### config.mk
export PLATFORM = ihp-sg13g2
export DESIGN_NAME = conv_pool_rx
export DESIGN_NICKNAME = d
export VERILOG_FILES = /design/src/rtl/conv_pkg.sv /design/src/rtl/conv_pool_rx_line_buf.sv /design/src/rtl/conv_pool_rx.sv
export SDC_FILE = /design/constraint.sdc
export NUM_CORES = 1
export LEC_CHECK = 0
export ABC_AREA = 1
export BUFFER_PORTS_ARGS = -buffer_cell sg13g2_buf_2
export CAP_MARGIN = 25
export CORE_AREA = 18 18 305 594
export CTS_BUF_LIST = sg13g2_buf_8
export DETAILED_ROUTE_END_ITERATION = 8
export DIE_AREA = 0 0 323 612
export PLACE_DENSITY = 0.55
export SETUP_SLACK_MARGIN = 0.2
export SYNTH_ARGS = -nofsm -noshare
export SYNTH_HDL_FRONTEND = slang
export SYNTH_HIERARCHICAL = 1
export SYNTH_SLANG_ARGS = --single-unit
### constraint.sdc
create_clock -name clk -period 7 [get_ports clk]
set_input_delay 0.35 -clock clk [delete_from_list [all_inputs] [get_ports clk]]
set_output_delay 0.35 -clock clk [all_outputs]
set_load 0.05 [all_outputs]
### src/rtl/conv_pkg.sv
// -----------------------------------------------------------------------------
// conv_pkg: shared constants for the convolution front end and its consumers.
//   CONV_DW            signed width of conv results
//   IMG_W / IMG_H      input image size
//   CONV_OUT_W / _H    valid-conv result map size (image minus 3x3 kernel apron)
//   max2()             signed maximum of two CONV_DW-bit samples
// -----------------------------------------------------------------------------
package conv_pkg;

    localparam int CONV_DW    = 33;
    localparam int IMG_W      = 28;
    localparam int IMG_H      = 28;
    localparam int CONV_OUT_W = 26;
    localparam int CONV_OUT_H = 26;

    // Signed compare at full width; no growth, ties return either operand.
    function automatic logic signed [CONV_DW-1:0] max2(
        input logic signed [CONV_DW-1:0] a,
        input logic signed [CONV_DW-1:0] b
    );
        if (a > b) begin
            return a;
        end else begin
            return b;
        end
    endfunction

endpackage

### src/rtl/conv_pool_rx_line_buf.sv
// -----------------------------------------------------------------------------
// pool_line_buf: one row of horizontally pooled pairs, kept from the even input
// row until the matching odd row arrives.
//   clk    clock
//   we     write enable (sync)
//   waddr  write index (column pair)
//   wdata  value written
//   raddr  read index (column pair)
//   rdata  combinational read data
// Contents carry no reset: every entry is written on an even row before it is
// read on the following odd row.
// -----------------------------------------------------------------------------
module pool_line_buf #(
    parameter int DEPTH = 13,
    parameter int DW    = 33,
    parameter int AW    = 4
) (
    input  logic          clk,
    input  logic          we,
    input  logic [AW-1:0] waddr,
    input  logic [DW-1:0] wdata,
    input  logic [AW-1:0] raddr,
    output logic [DW-1:0] rdata
);

    logic [DW-1:0] mem_q [0:DEPTH-1];

    // Synchronous write port.
    always_ff @(posedge clk) begin
        if (we) begin
            mem_q[waddr] <= wdata;
        end
    end

    // Combinational read port.
    always_comb begin
        rdata = mem_q[raddr];
    end

endmodule

### src/rtl/conv_pool_rx.sv
// -----------------------------------------------------------------------------
// conv_pool_rx: receives the row-major conv result stream, applies optional
// ReLU and 2x2 stride-2 max pooling, and emits the pooled map as a valid-
// qualified stream with a last-of-frame marker.
//   clk        clock, rising edge
//   rst        asynchronous active-high reset
//   clr        synchronous frame abort (drops the sample presented with it)
//   in_valid   input qualifier, gaps allowed
//   in_data    signed conv result
//   out_valid  one-cycle pulse per pooled sample
//   out_data   pooled value, zero when out_valid is low
//   out_last   marks the final pooled sample of a frame
//   busy       high from first accepted sample until the out_last cycle
// -----------------------------------------------------------------------------
module conv_pool_rx
    import conv_pkg::*;
#(
    parameter int DW      = CONV_DW,
    parameter int IN_W    = CONV_OUT_W,
    parameter int IN_H    = CONV_OUT_H,
    parameter bit RELU_EN = 1'b1
) (
    input  logic                 clk,
    input  logic                 rst,
    input  logic                 clr,
    input  logic                 in_valid,
    input  logic signed [DW-1:0] in_data,
    output logic                 out_valid,
    output logic signed [DW-1:0] out_data,
    output logic                 out_last,
    output logic                 busy
);

    localparam int HALF_W = IN_W / 2;
    localparam int CW     = (IN_W > 1) ? $clog2(IN_W) : 1;
    localparam int RW     = (IN_H > 1) ? $clog2(IN_H) : 1;
    localparam int AW     = (HALF_W > 1) ? $clog2(HALF_W) : 1;

    logic [CW-1:0]        col_q, col_d;
    logic [RW-1:0]        row_q, row_d;
    logic signed [DW-1:0] hold_q, hold_d;
    logic                 out_valid_q, out_valid_d;
    logic signed [DW-1:0] out_data_q, out_data_d;
    logic                 out_last_q, out_last_d;
    logic                 busy_q, busy_d;

    logic                 accept_s;
    logic                 col_last_s;
    logic                 row_last_s;
    logic signed [DW-1:0] v_s;
    logic signed [DW-1:0] h_s;
    logic signed [DW-1:0] p_s;
    logic [DW-1:0]        lb_rdata_s;
    logic [AW-1:0]        lb_addr_s;
    logic                 lb_we_s;
    logic                 pool_fire_s;

    // Input qualification, ReLU and the horizontal/vertical max datapath.
    always_comb begin
        // A sample presented alongside clr is discarded.
        accept_s    = in_valid & ~clr;
        col_last_s  = (col_q == CW'(IN_W - 1));
        row_last_s  = (row_q == RW'(IN_H - 1));
        if (RELU_EN && in_data[DW-1]) begin
            v_s = {DW{1'b0}};
        end else begin
            v_s = in_data;
        end
        h_s         = max2(hold_q, v_s);
        p_s         = max2($signed(lb_rdata_s), h_s);
        lb_addr_s   = AW'(col_q >> 1);
        // Even rows park their horizontal max; odd rows complete the 2x2 window.
        lb_we_s     = accept_s & ~row_q[0] & col_q[0];
        pool_fire_s = accept_s &  row_q[0] & col_q[0];
    end

    pool_line_buf #(
        .DEPTH (HALF_W),
        .DW    (DW),
        .AW    (AW)
    ) u_line_buf (
        .clk   (clk),
        .we    (lb_we_s),
        .waddr (lb_addr_s),
        .wdata (h_s),
        .raddr (lb_addr_s),
        .rdata (lb_rdata_s)
    );

    // Raster position counters and the even-column hold register.
    always_comb begin
        col_d  = col_q;
        row_d  = row_q;
        hold_d = hold_q;
        if (clr) begin
            col_d  = {CW{1'b0}};
            row_d  = {RW{1'b0}};
            hold_d = {DW{1'b0}};
        end else if (accept_s) begin
            if (col_last_s) begin
                col_d = {CW{1'b0}};
                if (row_last_s) begin
                    row_d = {RW{1'b0}};
                end else begin
                    row_d = row_q + RW'(1);
                end
            end else begin
                col_d = col_q + CW'(1);
                row_d = row_q;
            end
            if (!col_q[0]) begin
                hold_d = v_s;
            end else begin
                hold_d = hold_q;
            end
        end else begin
            col_d  = col_q;
            row_d  = row_q;
            hold_d = hold_q;
        end
    end

    // Next output registers and frame-activity flag.
    always_comb begin
        out_valid_d = pool_fire_s;
        out_last_d  = pool_fire_s & row_last_s & col_last_s;
        if (pool_fire_s) begin
            out_data_d = p_s;
        end else begin
            out_data_d = {DW{1'b0}};
        end
        // busy covers the out_last cycle itself, then drops unless a new
        // frame has already started on that same edge.
        if (clr) begin
            busy_d = 1'b0;
        end else if (accept_s) begin
            busy_d = 1'b1;
        end else if (out_last_q) begin
            busy_d = 1'b0;
        end else begin
            busy_d = busy_q;
        end
    end

    // State and output registers.
    always_ff @(posedge clk or posedge rst) begin
        if (rst) begin
            col_q       <= {CW{1'b0}};
            row_q       <= {RW{1'b0}};
            hold_q      <= {DW{1'b0}};
            out_valid_q <= 1'b0;
            out_data_q  <= {DW{1'b0}};
            out_last_q  <= 1'b0;
            busy_q      <= 1'b0;
        end else begin
            col_q       <= col_d;
            row_q       <= row_d;
            hold_q      <= hold_d;
            out_valid_q <= out_valid_d;
            out_data_q  <= out_data_d;
            out_last_q  <= out_last_d;
            busy_q      <= busy_d;
        end
    end

    assign out_valid = out_valid_q;
    assign out_data  = out_data_q;
    assign out_last  = out_last_q;
    assign busy      = busy_q;

endmodule
# After elaboration in Yosys (flattened, before gate mapping)
# Memory sizes are Yosys's and may differ from the RTL's.
# Cells that the tools add are included.
# totals
register_bits	79
latchBits	0
mem_bits_rw	429
rom_bits	0
input_bits	37
out_inout_bits	36
elab_cells	48
mem_count	1
# mem_list
name	words	word_bits	read_ports	rd_clocked_by_memory_dff	wr	line	text
u_line_buf.mem_q	13	33	1	0	1	conv_pool_rx_line_buf.sv:26	logic [DW-1:0] mem_q [0:DEPTH-1];
# classes
n_addsub	2
mul	0
div	0
n_lt_le_gt_ge	2
eq_ne	3
shifts	0
muxes	19
bitwise	9
reduce_logical	5
# ops
cell	n
two-way mux 33 bit	6
> comparator 33 bit	2
two-way mux 5 bit	7
two-way mux 32 bit	1
adder 5 x 1 -> 5 bit, second input constant	2
equality test 5 bit, second input constant	2
bitwise AND 1 bit	7
two-way mux 1 bit	5
AND reduction 2 bit	2
nonzero test 2 bit	2
nonzero test 3 bit	1
inequality test 2 bit, second input constant	1
inverter 1 bit	2

# Longest topological paths before layout
# Gate-level depths: netlist of run 1.
# depth
depth_word	6
mapped_depth	35
mapped_depth_nobuf	31

# Modules after synthesis
# The synthesis of run 1 kept the hierarchy.
# modules_own_cells
mod	instances	cells_each	area_each_um2	seq_area_each_um2
pool_line_buf	1	2543	39566.6	21016.2
conv_pool_rx	1	919	11134.8	3772.1

# Least setup slack after synthesis of run 1
# Ideal clock, no wire load.
# synth_path
path_type	in2reg
start	input port in_data[32]
end	register out_data_q[1], in the netlist out_data[1]
setup_time_ns	0.119
arrival_ns	2.523
t_required_ns	6.881
slack_ns	4.358
stages	32
path_buffers	6
cell_sequence	buf_16 inv_16 buf_16 buf_16 nand2_2 nor2_1 nor3_2 nand2_2 nor3_1 nand2_2 nor2_2 nand2_1 nand2_2 nand2_2 buf_8 nand2_1 nand2_2 xnor2_1 nor2_2 nand2_1 nor2_2 inv_1 nor2_1 nand2b_1 inv_2 nand2_1 nand2_1 buf_8 nand2_2 buf_8 nand2_1 nor2b_2
# synth_via
elab_chain_cells	6
# synth_lines
element	line	text
from (decl)	conv_pool_rx.sv:27	input logic signed [DW-1:0] in_data,
two-way mux 32 bit (*)	conv_pool_rx.sv:64	if (RELU_EN && in_data[DW-1]) begin
> comparator 33 bit	conv_pkg.sv:21	if (a > b) begin
two-way mux 33 bit (*)	conv_pkg.sv:21	
> comparator 33 bit	conv_pkg.sv:21	
two-way mux 33 bit (*)	conv_pkg.sv:21	
two-way mux 33 bit (*)	conv_pool_rx.sv:127	if (pool_fire_s) begin
named net out_data_d[1]	conv_pool_rx.sv:43	logic signed [DW-1:0] out_data_q, out_data_d;
to (signal assigned)	conv_pool_rx.sv:152	out_data_q <= {DW{1'b0}};
to (signal assigned)	conv_pool_rx.sv:160	out_data_q <= out_data_d;
to (decl)	conv_pool_rx.sv:43	
# Mark *: on every way through the listed nets, which the timed path passes. The rest lies on a longest branch.
# A chain may end at the register's enable or synchronous reset.

# Final worst setup path of run 1
# layout_path
start	input port in_data[32]
end	register out_data_q[30], in the netlist out_data[30]
# layout_via
elab_chain_cells	6
# layout_lines
element	line	text
two-way mux 32 bit (*)	conv_pool_rx.sv:64	
> comparator 33 bit	conv_pkg.sv:21	
two-way mux 33 bit (*)	conv_pkg.sv:21	
named net h_s[29]	conv_pool_rx.sv:51	logic signed [DW-1:0] h_s;
> comparator 33 bit (*)	conv_pkg.sv:21	
two-way mux 33 bit (*)	conv_pkg.sv:21	
two-way mux 33 bit (*)	conv_pool_rx.sv:127	
named net out_data_d[30]	conv_pool_rx.sv:43	
# Marks and branches as above.

==> flow_summary.toml, run 1 <==
[route]
vias = 23700
post-route-drc-count = 0
metal4WireLength_um = 3520
ant_nets = 0
wl_metal2_um = 62600
vias_per_cell = 5.73
drt_first_iter_violations = 1312
wl_metal3_um = 48100
wl_um = 114000
wl_per_cell_um = 27.6
first_pass_iters = 5

[placed_design]
portBuffers = 71
placed_cell_area_um2 = 53100
gp_congestion = 0.498
dp_hpwl_um = 89800
pre_cts_slack_ps = 2530

[finish]
fin_util_pct = 33.4
fillerInstances = 11000
antenna_cells = 0
final_nets = 4172
drive_gt1_share_pct = 7.52
stdcell_area_um2 = 55000
syn_to_final_growth_pct = 8.51

[status]
violations = "fanout limit"
status = "finished with violations"

[clock_network]
cts.sinks = 506
cts_resized = 0
cts_root_buf = "buf_8"
path_clk_slew_ps = 30
tritoncts = "built"
insertion_delay_ps = 370
htreeDepth = 4
cts_hold_buffers = 0
cts_setup_buffers = 0
clockBufferDepth = 3
numCtsBuffers = 81

[timing]
tightest_slew_ps = 733
totalNegativeSetupSlack_ps = 0
finalCriticalPeriod_ps = 4030
worst_slack_ps = 2970
fin_crit_sh_pct = 57.6
grt_setup_unrepaired = "no"
setup-violations-final = 0
drv_fanout = 1
fin_skew_ps = 18.9
hold_violations = 0
max-slew-margin-rel_pct = 70.8
finalMaxSlewViolations = 0
holdWs_ps = 170
max_freq_mhz = 248

[synthesis]
synth-seq-cells = 506
syn_area_um2 = 50700
synth_flop_cell = "dfrbpq_1"
synthCells = 3462
synthDistinctLibCells = 34
postSynthAreaPerCell_um2 = 14.6
ys_seq_area_share_pct = 48.9
ys_warn_count = 4

[global_route]
grt_max_degree = 17
antenna_found_initial = 0
grt.total_usage_pct = 7.45
grt_pass1_wl_um = 170000
grt_pass1_vias = 23700
overflow = 0

[worst_setup_path]
critical_path_class = "input pin to flip-flop"
r2r_end = "out_data[25]"
path_delay_family = "simple AND/OR/NAND/NOR gates"
worstPathArrival_ps = 4280
rrSetupSlack_ps = 2990
rr_startpoint = "col_q[3]"
cp-end-kind = "flip-flop"
crit_buf_inv = 11
crit_required_ps = 7250
worst_path_max_delay_cell = "buf_1"
crit_path_start_kind = "input pin"
r2r_cells = 29
max_stage_delay_ps = 260
path_max_fanout = 8

[floorplan]
die_y_um = 612
tap_cells = 0
pin_count = 73
initial_core_util_pct = 30.8
chipWidth_um = 323
die-area_um2 = 198000
fp-row-count = 152
coreArea_um2 = 165000

[pwr]
sw_frac_of_total_pct = 27.3
p_sw_mw = 2.16
power.density_nw_per_um2 = 144
peakVddDrop_mv = 7.08
clkPwrFrac_pct = 20.5
combPwrFrac_pct = 25.6
internal-power_mw = 5.74
p_seq_share_pct = 53.9
leakage_nw = 7010

[worst_hold_path]
hold_depth = 2
hold_start = "clr"
hold_path.class = "input pin to flip-flop"
min_to = "busy"

[flow_run]
cap_violations = 0
## how the worst max path moves through the flow
stage	start	end	depth (start not counted)
2_1_floorplan	in_data[32]	out_data[1]	32
3_3_place_gp	in_data[32]	out_data[29]	31
3_5_place_dp	in_data[32]	out_data[25]	30
4_1_cts	col_q[3]	out_data[25]	29
5_1_grt	col_q[3]	out_data[30]	29
6_report	in_data[32]	out_data[30]	33
## cell type report
type / count / area [um2] / share of cell area (%)
tie cells: 431 / 3130 / 5.69
clock inverters: 1 / 18.1 / 0.0330
flip-flops and latches: 506 / 24800 / 45.1
inverters: 298 / 1680 / 3.06
multi-input cells: 2402 / 20300 / 37.0
repair buffers: 415 / 3140 / 5.71
clock buffers: 81 / 1910 / 3.47
## layout by cell type (no fill, tap or decap), types with 16 or more instances in the layout
cell,Yosys,final
tiehi,1,429
nor2b_1,17,17
nand3_1,310,310
inv_1,282,282
nand2_1,881,881
nor2_1,218,218
nor3_1,16,16
nand2b_1,166,166
buf_1,56,344
buf_8,78,81
nand3b_1,30,30
nor2_2,22,22
a21oi_1,164,164
nand2_2,78,78
nor2b_2,29,29
buf_2,73,71
dfrbpq_1,506,506
o21ai_1,433,433
## logic make-up after synthesis
kind of cell	after synthesis	share of synthesized area (%)
compound gates	602	10.8
other cells	2	0.0286
flops	506	48.9
xor+xnor	11	0.315
simple gates	1789	29.0
buf+inv	552	10.9
## layer usage
layer   global-route usage, %  share of wire [%]  vias to the layer above
Metal4                  0.245                3.1                        4
Metal2                   18.5                 55                    10900
Metal3                   11.6                 42                      392
Metal5                      0             0.0079                        -
Metal1                      -                  -                    12300
## flip-flops by register name (all words and copies together), names as in the netlist
| signal | flops |
|---|---|
| out_last | 1 |
| col_q | 5 |
| hold_q | 32 |
| out_data | 32 |
| busy | 1 |
| row_q | 5 |
| u_line_buf/mem_q | 429 |
| out_valid | 1 |
## power by group through the flow
| stage | Sequential, mW | Clock (mW) | Combinational [mW] |
|---|---|---|---|
| finish | 4.27 | 1.62 | 2.02 |
| global route | 4.28 | 1.73 | 2.26 |
| CTS | 4.27 | 1.63 | 2.03 |
| detailed placement | 4.31 | 0 | 2.02 |
| global placement | 4.31 | 0 | 2.01 |
| floorplan | 4.29 | 0 | 1.55 |
## cells in the mapped netlist (38+ instances only)
library cell | instances | area share [%]
a21oi_1 | 164 | 2.9
o21ai_1 | 433 | 7.7
inv_1 | 282 | 3.0
nand3_1 | 310 | 5.5
nor2_1 | 218 | 3.1
buf_1 | 56 | 0.80
nand2_1 | 881 | 13
buf_8 | 78 | 3.6
nand2b_1 | 166 | 3.0
buf_4 | 38 | 1.1
dfrbpq_1 | 506 | 49
nand2_2 | 78 | 1.7
buf_2 | 73 | 1.3
## per-stage QoR
step | cells | power (mW)
3_5_place_dp | 4052 | 6.32
5_1_grt | 4134 | 8.28
6_report | 4134 | 7.91
2_1_floorplan | 3891 | 5.84
3_3_place_gp | 4052 | 6.31
4_1_cts | 4134 | 7.93
(Power assumes the default switching activity.)
==> run 2: changes to the inputs <==
clock period = 4 ns   (was 7 ns; I/O delays follow)
==> run 2 against run 1 <==
Net effect:
- the flow still finishes with violations (fanout limit)
- global-route usage is 0.082 points higher
- count of clock-buffer cells in the layout unchanged
- power grew 75%
- critical endpoint is now out_data[26]
- largest power group unchanged
- highest routed layer unchanged
==> flow_summary.toml, run 2 (synthesis gave the netlist of run 1 again) <==
[pwr]
peakVddDrop_mv = 12.1
power.density_nw_per_um2 = 250
leakage_nw = 6980

[floorplan]
coreArea_um2 = 165000
initial_core_util_pct = 30.8
die-area_um2 = 198000
pin_count = 73
fp-row-count = 152
chipWidth_um = 323
tap_cells = 0
die_y_um = 612

[status]
status = "finished with violations"
violations = "fanout limit"

[clock_network]
path_clk_slew_ps = 30
cts_hold_buffers = 2
cts_setup_buffers = 0
numCtsBuffers = 81
insertion_delay_ps = 380
cts_resized = 0
htreeDepth = 4
tritoncts = "built"
cts.sinks = 506
clockBufferDepth = 3
cts_root_buf = "buf_8"

[worst_setup_path]
rrSetupSlack_ps = 680
r2r_cells = 26
cp_common_cell = "nand2_2"
crit_path_start_kind = "input pin"
cp-end-kind = "flip-flop"
crit_required_ps = 4260
worst_path_max_delay_cell = "buf_1"
critical_path_class = "input pin to flip-flop"
path_max_fanout = 8
max_stage_delay_ps = 250
worstPathArrival_ps = 3690

[finish]
fillerInstances = 11100
stdcell_area_um2 = 55400
syn_to_final_growth_pct = 9.22
final_cell_mix = "nand2_1, dfrbpq_1, o21ai_1, tiehi, buf_1"
largest_reg_flops = 429
final_nets = 4210
largest_register = "u_line_buf/mem_q"
antenna_cells = 0
drive_gt1_share_pct = 7.88
final_common_cell = "nand2_1"

[timing]
grt_setup_unrepaired = "no"
finalMaxSlewViolations = 0
setup-violations-final = 0
totalNegativeSetupSlack_ps = 0
worst_slack_ps = 569
tightest_slew_ps = 783
fin_skew_ps = 15.3
max-slew-margin-rel_pct = 68.8
drv_fanout = 1
finalCriticalPeriod_ps = 3430
fin_crit_sh_pct = 85.8
hold_violations = 0
holdWs_ps = 77.6
max_freq_mhz = 291

[route]
first_pass_iters = 4
metal4WireLength_um = 3780
post-route-drc-count = 0
wl_um = 115000
wl_metal2_um = 62800
ant_nets = 0
wl_per_cell_um = 27.5
drt_first_iter_violations = 1315
vias = 23900
vias_per_cell = 5.73
wl_metal3_um = 47900

[placed_design]
placed_cell_area_um2 = 53400
pre_cts_slack_ps = 213
gp_congestion = 0.525
portBuffers = 71
dp_hpwl_um = 90700

[global_route]
grt_max_degree = 17
grt.metal2_usage_pct = 18.8
grt_pass1_vias = 23800
grt_use_metal3_pct = 11.7
antenna_found_initial = 1
grt.total_usage_pct = 7.53
overflow = 0
grt_busiest_layer = "Metal2"
grt_pass1_wl_um = 172000
grtUsagemetal4_pct = 0.317

[flow_run]
cap_violations = 0

[worst_hold_path]
hold_depth = 5
hold_path.class = "input pin to flip-flop"
-- run 2: cell types whose count changed in the layout (fill, tap and decap cells not counted), sizes merged --
cell,delta
buf,+36
dlygate4sd3,+2
inv,+1
-- run 2: metrics by stage --
step / util (%) / power [mW] / cells
after detailed placement: 32.4 / 11.1 / 4088
after floorplan: - / 10.2 / 3891
after global routing: 33.6 / 14.6 / 4173
after global placement: 32.4 / 11.1 / 4088
after CTS: 33.6 / 13.9 / 4173
final: 33.6 / 13.9 / 4173
-- run 2: where the power goes --
group	switching (mW)	internal (mW)
registers	0.154	7.31
logic	2.28	1.29
clock network	1.31	1.50
-- run 2: layout make-up --
| type | instances | area [um2] | area share (%) |
|---|---|---|---|
| flip-flops and latches | 506 | 24800 | 44.8 |
| repair buffers | 453 | 3500 | 6.32 |
| clock buffers | 81 | 1910 | 3.45 |
| multi-input cells | 2402 | 20300 | 36.7 |
| inverters | 298 | 1680 | 3.04 |
| tie cells | 431 | 3130 | 5.65 |
| clock inverters | 2 | 18.1 | 0.0328 |
-- run 2: path summary, 6_finish.rpt --
kind | startpoint | end
worst min-delay path | in_data[2] | hold_q[2]
worst max register to register | col_q[3] | out_data[26]
max in group asynchronous | rst | hold_q[15]
worst min register to register | u_line_buf/mem_q[4][26] | u_line_buf/mem_q[4][26]
worst max-delay path | in_data[32] | out_data[26]
min in group asynchronous | rst | out_last
-- run 2: per-layer routing --
metal / share of wire, % / vias up
Metal1: - / 12400
Metal2: 55 / 11000
Metal3: 42 / 474
Metal4: 3.3 / 8
Metal5: 0.059 / -
-- run 2: worst max-delay path, delay by kind of cell --
| kind | cells | cell delay, ps |
|---|---|---|
| buffers and inverters | 8 | 1170 |
| AO/OA/AOI/OAI | 1 | 110 |
| AND/OR/NAND/NOR | 21 | 2190 |
==> run 3: changes to the inputs <==
ABC_AREA = not set   (was 1)
CORE_AREA = 18 18 299 582   (was 18 18 305 594)
CTS_CLUSTER_DIAMETER = 200   (was not set)
DIE_AREA = 0 0 317 600   (was 0 0 323 612)
==> run 3 against run 2 <==
Net effect:
- the run still ends with fanout limit unresolved
- sequential cell count did not move
- via count down 23%
- clock skew is 13 ps higher
- sequential power decreased by 4.7%
- worst setup slack got worse by 110 ps
- critical path type is now flip-flop to flip-flop
- largest power group unchanged
==> flow_summary.toml, run 3 <==
[synthesis]
synth_xor_area_share_pct = 0.836
yosys.area.top_type = "dfrbpq_1"
synth_flop_cell = "dfrbpq_1"
postSynthAreaPerCell_um2 = 22.4
synth_top_cell_area_share_pct = 51.0
ys_seq_area_share_pct = 51.0
synthTopCellsByCount = "dfrbpq_1, mux2_1, buf_1"
ys_warn_count = 4
synth_mux_area_share_pct = 24.3
synthCells = 2172
syn_area_um2 = 48600
synthSimpleGateAreaFrac_pct = 9.22
synthDistinctLibCells = 38
synth-seq-cells = 506
synth-compound-area-share_pct = 6.40
synthTopCellsByArea = "dfrbpq_1, mux2_1, mux4_1"
synth_comb_area_leader = "multiplexers"
synth.most_common_cell = "dfrbpq_1"

[finish]
syn_to_final_growth_pct = 9.68
antenna_cells = 0
drive_gt1_share_pct = 9.74
fin_util_pct = 34.0
largest_reg_flops = 429
largest_register = "u_line_buf/mem_q"
final_nets = 2830
final_cell_mix = "dfrbpq_1, mux2_1, tiehi, buf_1, buf_2"
final_common_cell = "dfrbpq_1"

[pwr]
p_seq_share_pct = 61.8
sw_frac_of_total_pct = 19.9
p_sw_mw = 2.29
power.density_nw_per_um2 = 216
combPwrFrac_pct = 13.6
clkPwrFrac_pct = 24.6
peakVddDrop_mv = 15.6
internal-power_mw = 9.20
leakage_nw = 6730

[worst_setup_path]
max_stage_delay_ps = 270
worst_path_max_delay_cell = "dfrbpq_1"
cp-end-kind = "flip-flop"
path_cells = "nor2b_1 -> o21ai_1 -> nand4_1 -> nand3b_1 -> buf_1 -> a21o_1 -> a221oi_1 -> buf_2 -> buf_1 -> o21ai_1 -> and3_1 -> nor4_1 -> nand4_1 -> buf_1 -> nor3_2 -> nand4_1 -> and4_1 -> buf_2 -> buf_2 -> o21ai_1 -> a21oi_1"
crit_path_start_kind = "flip-flop"
worstPathArrival_ps = 3780
crit_buf_inv = 6
critical_path_class = "flip-flop to flip-flop"
crit_required_ps = 4240
path_delay_family = "simple AND/OR/NAND/NOR gates"
path_max_fanout = 8

[clock_network]
cts.sinks = 506
path_clk_slew_ps = 40
insertion_delay_ps = 370
cts_setup_buffers = 0
htreeDepth = 4
numCtsBuffers = 81
tritoncts = "built"
clockBufferDepth = 3
cts_root_buf = "buf_8"

[global_route]
overflow = 0
grt_pass1_wl_um = 157000
grt_max_degree = 17
antenna_found_initial = 1
grt_pass1_vias = 18800
grt.total_usage_pct = 7.27

[route]
post-route-drc-count = 0
vias_per_cell = 6.63
wl_um = 107000
wl_per_cell_um = 38.4
ant_nets = 0
first_pass_iters = 5
vias = 18500
drt_first_iter_violations = 1265

[worst_hold_path]
hold_path.class = "input pin to flip-flop"

[timing]
fin_crit_sh_pct = 88.6
finalCriticalPeriod_ps = 3540
totalNegativeSetupSlack_ps = 0
drv_fanout = 1
hold_violations = 0
fin_skew_ps = 27.9
setup-violations-final = 0
max-slew-margin-rel_pct = 48.1
grt_setup_unrepaired = "no"
finalMaxSlewViolations = 0
tightest_slew_ps = 1300
holdWs_ps = 81.4
max_freq_mhz = 282
worst_slack_ps = 455

[floorplan]
fp-row-count = 148
coreArea_um2 = 157000
initial_core_util_pct = 31.0
pin_count = 73
tap_cells = 0
die-area_um2 = 190000
chipWidth_um = 317
die_y_um = 600

[placed_design]
pre_cts_slack_ps = 99.2
dp_hpwl_um = 84300
gp_congestion = 0.509
portBuffers = 71

[status]
status = "finished with violations"
violations = "fanout limit"

[flow_run]
cap_violations = 0
## run 3: cell types whose count changed after synthesis, sizes merged, moves of 103 or more
cell and change:
nand2b -125, a21oi -104, mux2 +442, o21ai -348, nor2 -173, nand2 -854, nand3 -283, inv -229
a22oi +103
## run 3: logic make-up after synthesis
kind of cell / Yosys count
muxes: 541
DFF: 506
and+or+nand+nor: 469
buffers and inverters: 328
AOI/OAI and AO/OA: 298
xor gates and xnor gates: 28
other: 2
## run 3: tightest hold or removal path, delay by kind of cell
family / cells / cell delay, ps
AO/OA/AOI/OAI: 1 / 70
buffers and inverters: 1 / 60
AND/OR/NAND/NOR: 1 / 70
## run 3: power groups by stage
stage	Clock, mW	Sequential [mW]	Combinational [mW]
3_5_place_dp	0	7.18	1.52
3_3_place_gp	0	7.17	1.51
5_1_grt	3.05	7.11	1.70
4_1_cts	2.87	7.11	1.54
2_1_floorplan	0	7.15	1.22
6_report	2.83	7.11	1.56
## run 3: final timing paths
| kind | startpoint | to | slack, ps | cells after the start |
|---|---|---|---|---|
| max in group asynchronous | rst | out_data[12] | 2910 | 6 |
| min in group asynchronous | rst | row_q[3] | 220 | 2 |
| min | in_data[13] | hold_q[13] | 80 | 3 |
| max | hold_q[15] | out_data[25] | 460 | 21 |
| min reg2reg | u_line_buf/mem_q[8][23] | u_line_buf/mem_q[8][23] | 320 | 1 |
| max reg2reg | hold_q[15] | out_data[25] | 460 | 21 |
## run 3: repair_timing
item                       4_1_cts  5_1_grt
setup endpoints to repair        0       28
hold buffers                     9        8
gates resized for setup          0        8
hold endpoints to repair         8        8
## run 3: final cells by class
cell class / instances / area [um2]
Fill cell: 9830 / 104000
Sequential cell: 506 / 24800
Multi-Input combinational cell: 1336 / 19800
Timing Repair Buffer: 368 / 3280
Tie cell: 431 / 3130
Clock buffer: 81 / 1910
Inverter: 69 / 376
Clock inverter: 1 / 18.1
## run 3: routing by layer
layer,routed length [um],vias up,GRT usage [%]
Metal5,17,-,0
Metal2,64900,8869,21.0
Metal3,37600,543,8.96
Metal4,4710,7,0.433
Metal1,-,9102,-
## run 3: stage by stage
step | total power, mW | area [um2] | cells
6_report | 11.5 | 53300 | 2792
5_1_grt | 11.9 | 53300 | 2792
4_1_cts | 11.5 | 53200 | 2784
3_5_place_dp | 8.70 | 51100 | 2693
3_3_place_gp | 8.68 | 51100 | 2693
2_1_floorplan | 8.37 | 51700 | 2601
